[src/rtl/pixel_packer.sv]
`default_nettype none
// ============================================================================
// pixel_packer
// Packs the 8-bit downsampled pixel stream into 256-bit DMEM words and
// captures exactly one complete frame per CPU request.
// Revision: 1.0
// ============================================================================
module pixel_packer #(
    parameter int PIX_W     = 8,
    parameter int WORD_PIX  = 32,
    parameter int FRAME_PIX = 784,
    parameter int ADDR_W    = 7,
    parameter int BASE_ADDR = 0
) (
    input  logic                      iCLK,
    input  logic                      iRST,
    input  logic                      iENABLE,
    input  logic                      iFVAL,
    input  logic                      iDVAL,
    input  logic [PIX_W-1:0]          iDATA,
    output logic                      oWREN,
    output logic [ADDR_W-1:0]         oADDR,
    output logic [PIX_W*WORD_PIX-1:0] oDATA,
    output logic                      oBUSY,
    output logic                      oDONE
);

    localparam int WORD_W    = PIX_W * WORD_PIX;
    localparam int LANE_W    = $clog2(WORD_PIX);
    localparam int CNT_W     = $clog2(FRAME_PIX + 1);
    localparam int NUM_WORDS = (FRAME_PIX + WORD_PIX - 1) / WORD_PIX;

    localparam logic [LANE_W-1:0] LAST_LANE  = LANE_W'(WORD_PIX - 1);
    localparam logic [CNT_W-1:0]  LAST_PIX   = CNT_W'(FRAME_PIX - 1);
    localparam logic [CNT_W-1:0]  FRAME_CNT  = CNT_W'(FRAME_PIX);
    localparam logic [ADDR_W-1:0] FIRST_ADDR = ADDR_W'(BASE_ADDR);
    localparam logic [ADDR_W-1:0] LAST_ADDR  = ADDR_W'(BASE_ADDR + NUM_WORDS - 1);

    localparam logic [2:0] S_IDLE     = 3'd0;
    localparam logic [2:0] S_ARM      = 3'd1;
    localparam logic [2:0] S_WAIT_SOF = 3'd2;
    localparam logic [2:0] S_CAPTURE  = 3'd3;
    localparam logic [2:0] S_DONE     = 3'd4;

    logic [2:0]        state;
    logic [2:0]        next_state;
    logic [WORD_W-1:0] acc;
    logic [WORD_W-1:0] acc_next;
    logic [LANE_W-1:0] lane;
    logic [CNT_W-1:0]  pix_cnt;
    logic              accept;
    logic              last_pix;
    logic              word_done;
    logic              frame_full;
    logic              sof_entry;
    logic              wren_next;
    logic              busy_next;
    logic              done_next;

    // Dropping iENABLE blocks acceptance, which also suppresses any write
    // that the same pixel would have scheduled.
    assign frame_full = (pix_cnt == FRAME_CNT);
    assign accept     = (state == S_CAPTURE) && iENABLE && iDVAL && !frame_full;
    assign last_pix   = accept && (pix_cnt == LAST_PIX);
    assign word_done  = accept && ((lane == LAST_LANE) || (pix_cnt == LAST_PIX));
    assign sof_entry  = (next_state == S_WAIT_SOF) && (state != S_WAIT_SOF);

    always_comb begin
        acc_next = acc;
        acc_next[lane*PIX_W +: PIX_W] = iDATA;
    end

    always_ff @(posedge iCLK) begin
        if (iRST) begin
            state <= S_IDLE;
        end else begin
            state <= next_state;
        end
    end

    always_comb begin
        next_state = state;
        case (state)
            S_IDLE: begin
                if (iENABLE) next_state = S_ARM;
            end
            S_ARM: begin
                if (!iENABLE)    next_state = S_IDLE;
                else if (!iFVAL) next_state = S_WAIT_SOF;
            end
            S_WAIT_SOF: begin
                if (!iENABLE)   next_state = S_IDLE;
                else if (iFVAL) next_state = S_CAPTURE;
            end
            S_CAPTURE: begin
                if (!iENABLE)                 next_state = S_IDLE;
                else if (frame_full)          next_state = S_DONE;
                else if (!iFVAL && !last_pix) next_state = S_WAIT_SOF;
            end
            S_DONE: begin
                if (!iENABLE) next_state = S_IDLE;
            end
            default: next_state = S_IDLE;
        endcase
    end

    // A word completed on the edge where the frame is cut short is discarded.
    always_comb begin
        busy_next = (state == S_ARM) || (state == S_WAIT_SOF) || (state == S_CAPTURE);
        done_next = (state == S_DONE);
        wren_next = word_done && (iFVAL || last_pix);
    end

    always_ff @(posedge iCLK) begin
        if (iRST) begin
            acc     <= '0;
            lane    <= '0;
            pix_cnt <= '0;
            oWREN   <= 1'b0;
            oADDR   <= FIRST_ADDR;
            oDATA   <= '0;
            oBUSY   <= 1'b0;
            oDONE   <= 1'b0;
        end else begin
            oWREN <= wren_next;
            oBUSY <= busy_next;
            oDONE <= done_next;

            if ((state == S_IDLE) || sof_entry) begin
                acc     <= '0;
                lane    <= '0;
                pix_cnt <= '0;
            end else if (accept) begin
                pix_cnt <= pix_cnt + 1'b1;
                lane    <= (lane == LAST_LANE) ? '0 : lane + 1'b1;
                if (word_done) begin
                    oDATA <= acc_next;
                    acc   <= '0;
                end else begin
                    acc <= acc_next;
                end
            end

            // Address advances as each write pulse ends, saturating at the last word.
            if (sof_entry) begin
                oADDR <= FIRST_ADDR;
            end else if (oWREN && (oADDR != LAST_ADDR)) begin
                oADDR <= oADDR + 1'b1;
            end
        end
    end

endmodule
`default_nettype wire

[config.mk]
export PLATFORM = ihp-sg13g2
export DESIGN_NAME = pixel_packer
export DESIGN_NICKNAME = d
export VERILOG_FILES = /design/src/rtl/pixel_packer.sv
export SDC_FILE = /design/constraint.sdc
export NUM_CORES = 1
export LEC_CHECK = 0
export BUFFER_PORTS_ARGS = -buffer_cell sg13g2_buf_4
export CORE_MARGIN = 20
export CORE_UTILIZATION = 35
export CTS_CLUSTER_SIZE = 8
export DETAILED_ROUTE_END_ITERATION = 10
export SKIP_CTS_REPAIR_TIMING = 1
export SYNTH_ARGS = -nofsm -noshare
export SYNTH_HDL_FRONTEND = slang
export SYNTH_SLANG_ARGS = --single-unit
[constraint.sdc]
create_clock -name iCLK -period 1.78 [get_ports iCLK]
set_clock_uncertainty 0.15 [all_clocks]
set_input_delay 0 -clock iCLK [delete_from_list [all_inputs] [get_ports iCLK]]
set_output_delay 0 -clock iCLK [all_outputs]
set_load 0.005 [all_outputs]
==> results.md, run 1 <==
- Status: finished with violations
- Failing checks: max-fanout violations
- Period minus WS final: 1.748 ns
- Die width: 442.3 um
- CTS Buffer Depth: 3
- GRT overflow: 0
- Hold path start: iRST
- Worst VDD drop: 13,900 uV
- Slew Limit Headroom: 86.71%
- Hold Path Class: primary input to flop
- Seq/Total Area, Yosys: a little under half
- Multiplexer area fraction after synthesis: under 10%
- FF-to-FF Start: lane[3]
- Via count: between 20,000 and 30,000
- Vias in the first global route: 27,986
- Mapped Area: approximately 57,000 um^2
- Flop2flop setup slack: around 0.032 ns
- Crit. End Element: flop
- First-pass GRT wire length: approximately 210 mm
- Flop pwr share: a little under three fifths
- Floorplan core area: about 160,000 um^2
- Pins over their fanout limit: 1
- Worst path slowest cell: dfrbpq_1
- N_diodes: 0
- Psw: between 4000 and 5000 uW
- Final Cycle Share: 98.22%
- Fin. Hold Viols: 0
- Int Pwr: about 25,000 uW
- Setup TNS: 0 ns
- Flops & latches, synth: 540
- Startpoint Class: flop
- H-tree depth: 4
- CP top delay family: buffers and inverters
- Fmax: 572.0 MHz
- CP Cell Sequence: buf_1, nand3b_1, buf_1, or2_1, a221oi_1, buf_2, nand3_1, a221oi_1
- Critical path arrival: 1.77 ns
- Area grow syn2layout: 25.04%
- Crit path required time: about 1.8 ns
- Die ar.: between 150,000 and 200,000 um^2
- TritonCTS buffer count: between 80 and 90
- Num rows: around 110
- Reg-to-reg endpoint: acc[214]
- # setup viols final: 0
- Clock transition at the registers of the reported paths: around 0.030 ns
- XOR/XNOR share of the synthesized area: less than 1%
- Top FF cell, synth: dfrbpq_1
- Clock power frac: between 40% and 50%
- Share of layout cells above drive strength 1: between 10% and 20%
- CP Max Fanout: 8
- Setup repair after global routing missed its margin: true
- Combinational share of power: about 2.1%
- Largest family of logic cells by synthesized area: compound AO/OA/AOI/OAI gates
- Clock Sinks: 540
- DR WL Metal3: approximately 64 mm
- Clock Tree Root: buf_16
- Well tap count: 0
- Worst stage delay on the critical path: 0.25 ns
- Yosys warnings: 1
- Via density per instance: 6.352
- All-Layer GR Usage: 9.145%
- Skew-Pair Late Insertion Delay: between 0.3 and 0.4 ns
- Gate count of the mapped netlist: about 3,100
- Largest net degree at the start of global routing: 17
- Yosys cell types: 37
- WL Metal4: approximately 5.1 mm
- PortBufs: 278
- Leak: ~6.0 uW
- Syn_area_per_cell: 18.21 um^2
- Hpwl dp: between 100 and 150 mm
- Antenna Nets Post-Route: 0
- Sw Share: roughly 15%
- Hold Path Cell Cnt: 3
- Post-synthesis compound-gate area fraction: approximately 17%
- Routed wire per std cell: around 33 um
- Initial antenna violation count: 0
- Starting Density: approximately 36%
- Hold endpoint: oDATA[201]
- Final Util: 44.42%
- Power density cells: between 400 and 500 nW/um^2
- Buf/Inv on CP: 3
- Top-Level Pins: roughly 280
- Die Y: around 440 um
- First-pass DRT Iterations: 4
- DR iter-0 viols: about 1,700
- Final Slew Violations: 0
- Max cap viols: 0
- # DRC: 0
- WS Path Type: flop to flop
- Metal2 WL: approximately 73 mm
- GP Congestion: ~0.5
- R2R cell count: 8
- CTS tree: done
- Total Routed Length: about 140 mm
- Worst-Margin Slew: ~0.33 ns
- Simple-gate share of the synthesized area: roughly 15%
- Nets: around 4,400
flip-flops by register name, summed over array words and instances, names as in the netlist:
signal	flops
oDATA	256
oADDR	7
oWREN	1
state	3
pix_cnt	10
oDONE	1
acc	256
lane	5
oBUSY	1
cell type report:
type                       instances  area [um^2]
timing repair buffer            1150        13100
multi-input combinational       2037        22860
inverter                          14        76.20
fill                            9448        88620
tie                              540         3919
sequential                       540        26460
clock inverter                     1        10.89
clock buffer                      97         4400
worst min-delay path: cells and delay by family:
family | cells | cell delay (ns)
buffers and inverters | 2 | 0.48
AND/OR/NAND/NOR | 1 | 0.06
power groups by stage:
stage	clock network, uW	registers [uW]	logic (uW)
finish	11900	16400	615
detailed placement	0	16600	559
global route	12400	16400	680
floorplan	0	16600	417
global placement	0	16600	554
CTS	12000	16400	561
cell families after synthesis:
| logic type | count (synthesis) |
|---|---|
| buffers and inverters | 533 |
| muxes | 257 |
| other | 1 |
| xor gates and xnor gates | 17 |
| and+or+nand+nor | 913 |
| AOI/OAI and AO/OA | 850 |
| DFF | 540 |
how the worst max path moves through the flow:
stage / slack (ns) / from / cells after the start / endpoint
final: 0.03 / lane[3] / 8 / acc[214]
after global routing: -0.02 / pix_cnt[8] / 9 / acc[214]
after CTS: -0.16 / pix_cnt[3] / 10 / oDATA[156]
after detailed placement: -0.16 / pix_cnt[3] / 10 / oDATA[156]
after global placement: -0.03 / lane[2] / 9 / oDATA[0]
after floorplan: 0.30 / pix_cnt[0] / 11 / acc[188]
cells in the final DEF, fill, tap and decap left out, types with 7 or more instances in the layout:
cell type,count
a21oi_1,260
nor2_1,21
or2_1,11
dlygate4sd3_1,14
nand3_1,214
nor3_2,7
o21ai_1,264
buf_8,91
buf_1,456
xor2_1,8
dfrbpq_1,536
a221oi_1,307
buf_16,99
buf_2,219
a21oi_2,12
mux2_1,257
xnor2_1,9
nand4_1,53
nand2_1,17
tiehi,540
inv_1,14
nor3_1,544
buf_4,368
synthesized netlist by cell type (3+ instances only):
cell type  number  area share, %
a21oi_1       268            4.3
a21oi_2         4           0.10
a221oi_1      307            7.9
a22oi_1         4          0.077
and3_1          8           0.18
buf_1          91            1.2
buf_16          5           0.40
buf_2         119            1.9
buf_4         196            5.0
buf_8         108            4.5
dfrbpq_1      540             47
inv_1          14           0.13
mux2_1        257            8.2
nand2_1        17           0.22
nand2b_1        7           0.11
nand3_1       214            3.4
nand3b_1        6           0.13
nand4_1        53            1.0
nor2_1         23           0.29
nor2_2          3          0.058
nor2b_1         6          0.096
nor3_1        550            8.8
nor4_1          4          0.077
o21ai_1       264            4.2
or2_1          11           0.18
xnor2_1         9           0.23
xor2_1          8           0.20
per-stage QoR:
| step | setup slack (ns) | hold slack [ns] | cells | area [um^2] | total power, uW |
|---|---|---|---|---|---|
| 3_3_place_gp | -0.02599 | 0.01604 | 4230 | 65420 | 17130 |
| 6_report | 0.03167 | 0.09024 | 4379 | 70830 | 28910 |
| 2_1_floorplan | 0.2977 | -0.06317 | 3650 | 60560 | 17000 |
| 5_1_grt | -0.02382 | 0.02531 | 4379 | 70830 | 29530 |
| 4_1_cts | -0.1630 | -0.3976 | 4334 | 69870 | 28980 |
| 3_5_place_dp | -0.1596 | 0.02161 | 4236 | 65460 | 17140 |
per-layer routing:
metal	up-vias	GRT usage [%]	share of wire [%]
Metal2	12867	21.98	52
Metal5	-	0.008636	0.040
Metal4	10	0.1977	3.6
Metal3	842	15.05	45
Metal1	14095	-	-
Power figures use the tool's default switching activity.
==> run 2, diff against run 1 <==
Settings changed: ABC_CLOCK_PERIOD_IN_PS set to 1900, CORE_UTILIZATION 35 to 55, PLACE_DENSITY set to 0.76.
Clock period 1.78 ns to 1.9 ns, I/O delays scaled along.
==> results.md, run 2 (synthesis results as in run 1) <==
- Status: finished with violations (unchanged)
- Failing checks: max-fanout violations (unchanged)
- PortBufs: 278 (unchanged)
- Hpwl dp: 99.76 mm (was 109.8 mm)
- Skew-Pair Late Insertion Delay: 0.35 ns (about the same)
- Clock Sinks: 540 (unchanged)
- Fmax: 537.2 MHz (was 572.0 MHz)
- Final Cycle Share: 97.97% (was 98.22%)
- DR WL Metal3: 60.92 mm (was 63.78 mm)
- Largest registers: acc: 256 flops, oDATA: 256 flops, pix_cnt: 10 flops (unchanged)
- Nets: 4,333 (was 4,381)
- Pins over their fanout limit: 1 (unchanged)
- Antenna Nets Post-Route: 0 (unchanged)
- Via count: 28,067 (was 27,814)
- Worst VDD drop: 11,180 uV (was 13,900 uV)
- WS Path Type: flop to flop (unchanged)
- WL Metal4: 6.097 mm (was 5.124 mm)
- Routed wire per std cell: 30.46 um (was 32.50 um)
- Critical path arrival: 1.90 ns (was 1.77 ns)
- Clock Tree Root: buf_16 (unchanged)
- Starting Density: 55.64% (was 35.53%)
- Hold Path Cell Cnt: 2 (was 3)
- CP Max Fanout: 8 (unchanged)
- Hold Path Class: flop to flop (was primary input to flop)
- TritonCTS buffer count: 85 (unchanged)
- Most common cell after layout, fill and taps aside: buf_1 (was nor3_1)
- Well tap count: 0 (unchanged)
- FILL cells: 4,716 (was 9,448)
- Largest net degree at the start of global routing: 17 (unchanged)
- Worst-Margin Slew: 0.6587 ns (was 0.3333 ns)
- Most frequent cells in the layout: 577 x buf_1, 543 x nor3_1, 540 x tiehi (was 544 x nor3_1, 540 x tiehi, 536 x dfrbpq_1)
- Die Y: 360.9 um (was 442.3 um)
- Share of layout cells above drive strength 1: 14.71% (was 18.66%)
- First-pass GRT wire length: 199.2 mm (was 209.8 mm)
- N_diodes: 0 (unchanged)
- First-pass DRT Iterations: 5 (was 4)
- Area grow syn2layout: 22.15% (was 25.04%)
- Total Routed Length: 131.9 mm (was 142.3 mm)
- GP Congestion: 0.5579 (was 0.5000)
- DR top layer: Metal5 (unchanged)
- Crit. End Element: flop (unchanged)
- # setup viols final: 0 (unchanged)
- Final Slew Violations: 0 (unchanged)
- Final Util: 67.97% (was 44.42%)
- Startpoint Class: flop (unchanged)
- DR iter-0 viols: 1,905 (was 1,744)
- Num rows: 84 (was 105)
- Metal2 WL: 64.48 mm (was 73.36 mm)
- # DRC: 0 (unchanged)
- Vias in the first global route: 28,134 (was 27,986)
- All-Layer GR Usage: 12.77% (was 9.145%)
- Floorplan core area: 101,800 um^2 (was 159,500 um^2)
- Fin. Hold Viols: 0 (unchanged)
- Via density per instance: 6.480 (was 6.352)
- H-tree depth: 4 (unchanged)
- Slew Limit Headroom: 73.73% (was 86.71%)
- Period minus WS final: 1.861 ns (was 1.748 ns)
- R2R cell count: 9 (was 8)
- Max cap viols: 0 (unchanged)
- GRT overflow: 0 (unchanged)
- Initial antenna violation count: 0 (unchanged)
- Power density cells: 390.0 nW/um^2 (was 408.1 nW/um^2)
- Setup repair after global routing missed its margin: true (unchanged)
- Top-Level Pins: 279 (unchanged)
- Leak: 2.512 uW (was 5.994 uW)
- Setup TNS: 0 ns (unchanged)
- CTS Buffer Depth: 3 (unchanged)
- Die ar.: 130,300 um^2 (was 195,600 um^2)
- CTS tree: done (unchanged)
- Clock transition at the registers of the reported paths: 0.02 ns (was 0.03 ns)
- Crit path required time: 1.94 ns (was 1.81 ns)
- Die width: 360.9 um (was 442.3 um)
[run 2: critical path: stages (launching register included)]
cell and delay [ns]:
dfrbpq_1 0.22, nand2b_2 0.15, or4_1 0.22, o21ai_1 0.11, buf_2 0.13, buf_2 0.15, buf_2 0.17, buf_2 0.17
o21ai_1 0.10, a221oi_1 0.15
[run 2: where the power goes]
part / total, uW / internal, uW / switching [uW]
clock: 11000 / 7410 / 3610
sequential: 15400 / 15400 / 2.36
combinational: 563 / 138 / 425
total: 27000 / 23000 / 4030
[run 2: worst paths after layout]
kind | slack, ns | start | to
max | 0.04 | pix_cnt[0] | acc[144]
min | 0.13 | acc[249] | acc[249]
max reg2reg | 0.04 | pix_cnt[0] | acc[144]
min reg2reg | 0.13 | acc[249] | acc[249]
[run 2: layout make-up]
class	instances	area, um^2	area share (%)
tie	540	3919	5.663
timing repair buffer	1102	11500	16.62
clock inverter	1	10.89	0.01573
multi-input combinational	2037	22830	33.00
clock buffer	97	4400	6.358
inverter	14	76.20	0.1101
sequential	540	26460	38.23
[run 2: per-stage QoR]
step | worst slack, ns | instance area [um^2] | hold WS (ns) | std cells | power (uW)
floorplan | 0.4177 | 60560 | -0.06317 | 3650 | 15920
global placement | -0.02277 | 64180 | 0.01604 | 4199 | 16030
detailed placement | -0.03198 | 64190 | 0.02113 | 4201 | 16030
CTS | -0.09475 | 68600 | -0.3724 | 4299 | 26960
global route | -0.05529 | 69200 | 0.1526 | 4331 | 27500
finish | 0.03852 | 69200 | 0.1348 | 4331 | 26990
[run 2: metal layers]
metal	vias up	global-route usage, %
Metal5	-	0.07537
Metal2	12893	30.07
Metal3	1121	21.42
Metal1	14021	-
Metal4	32	0.3522
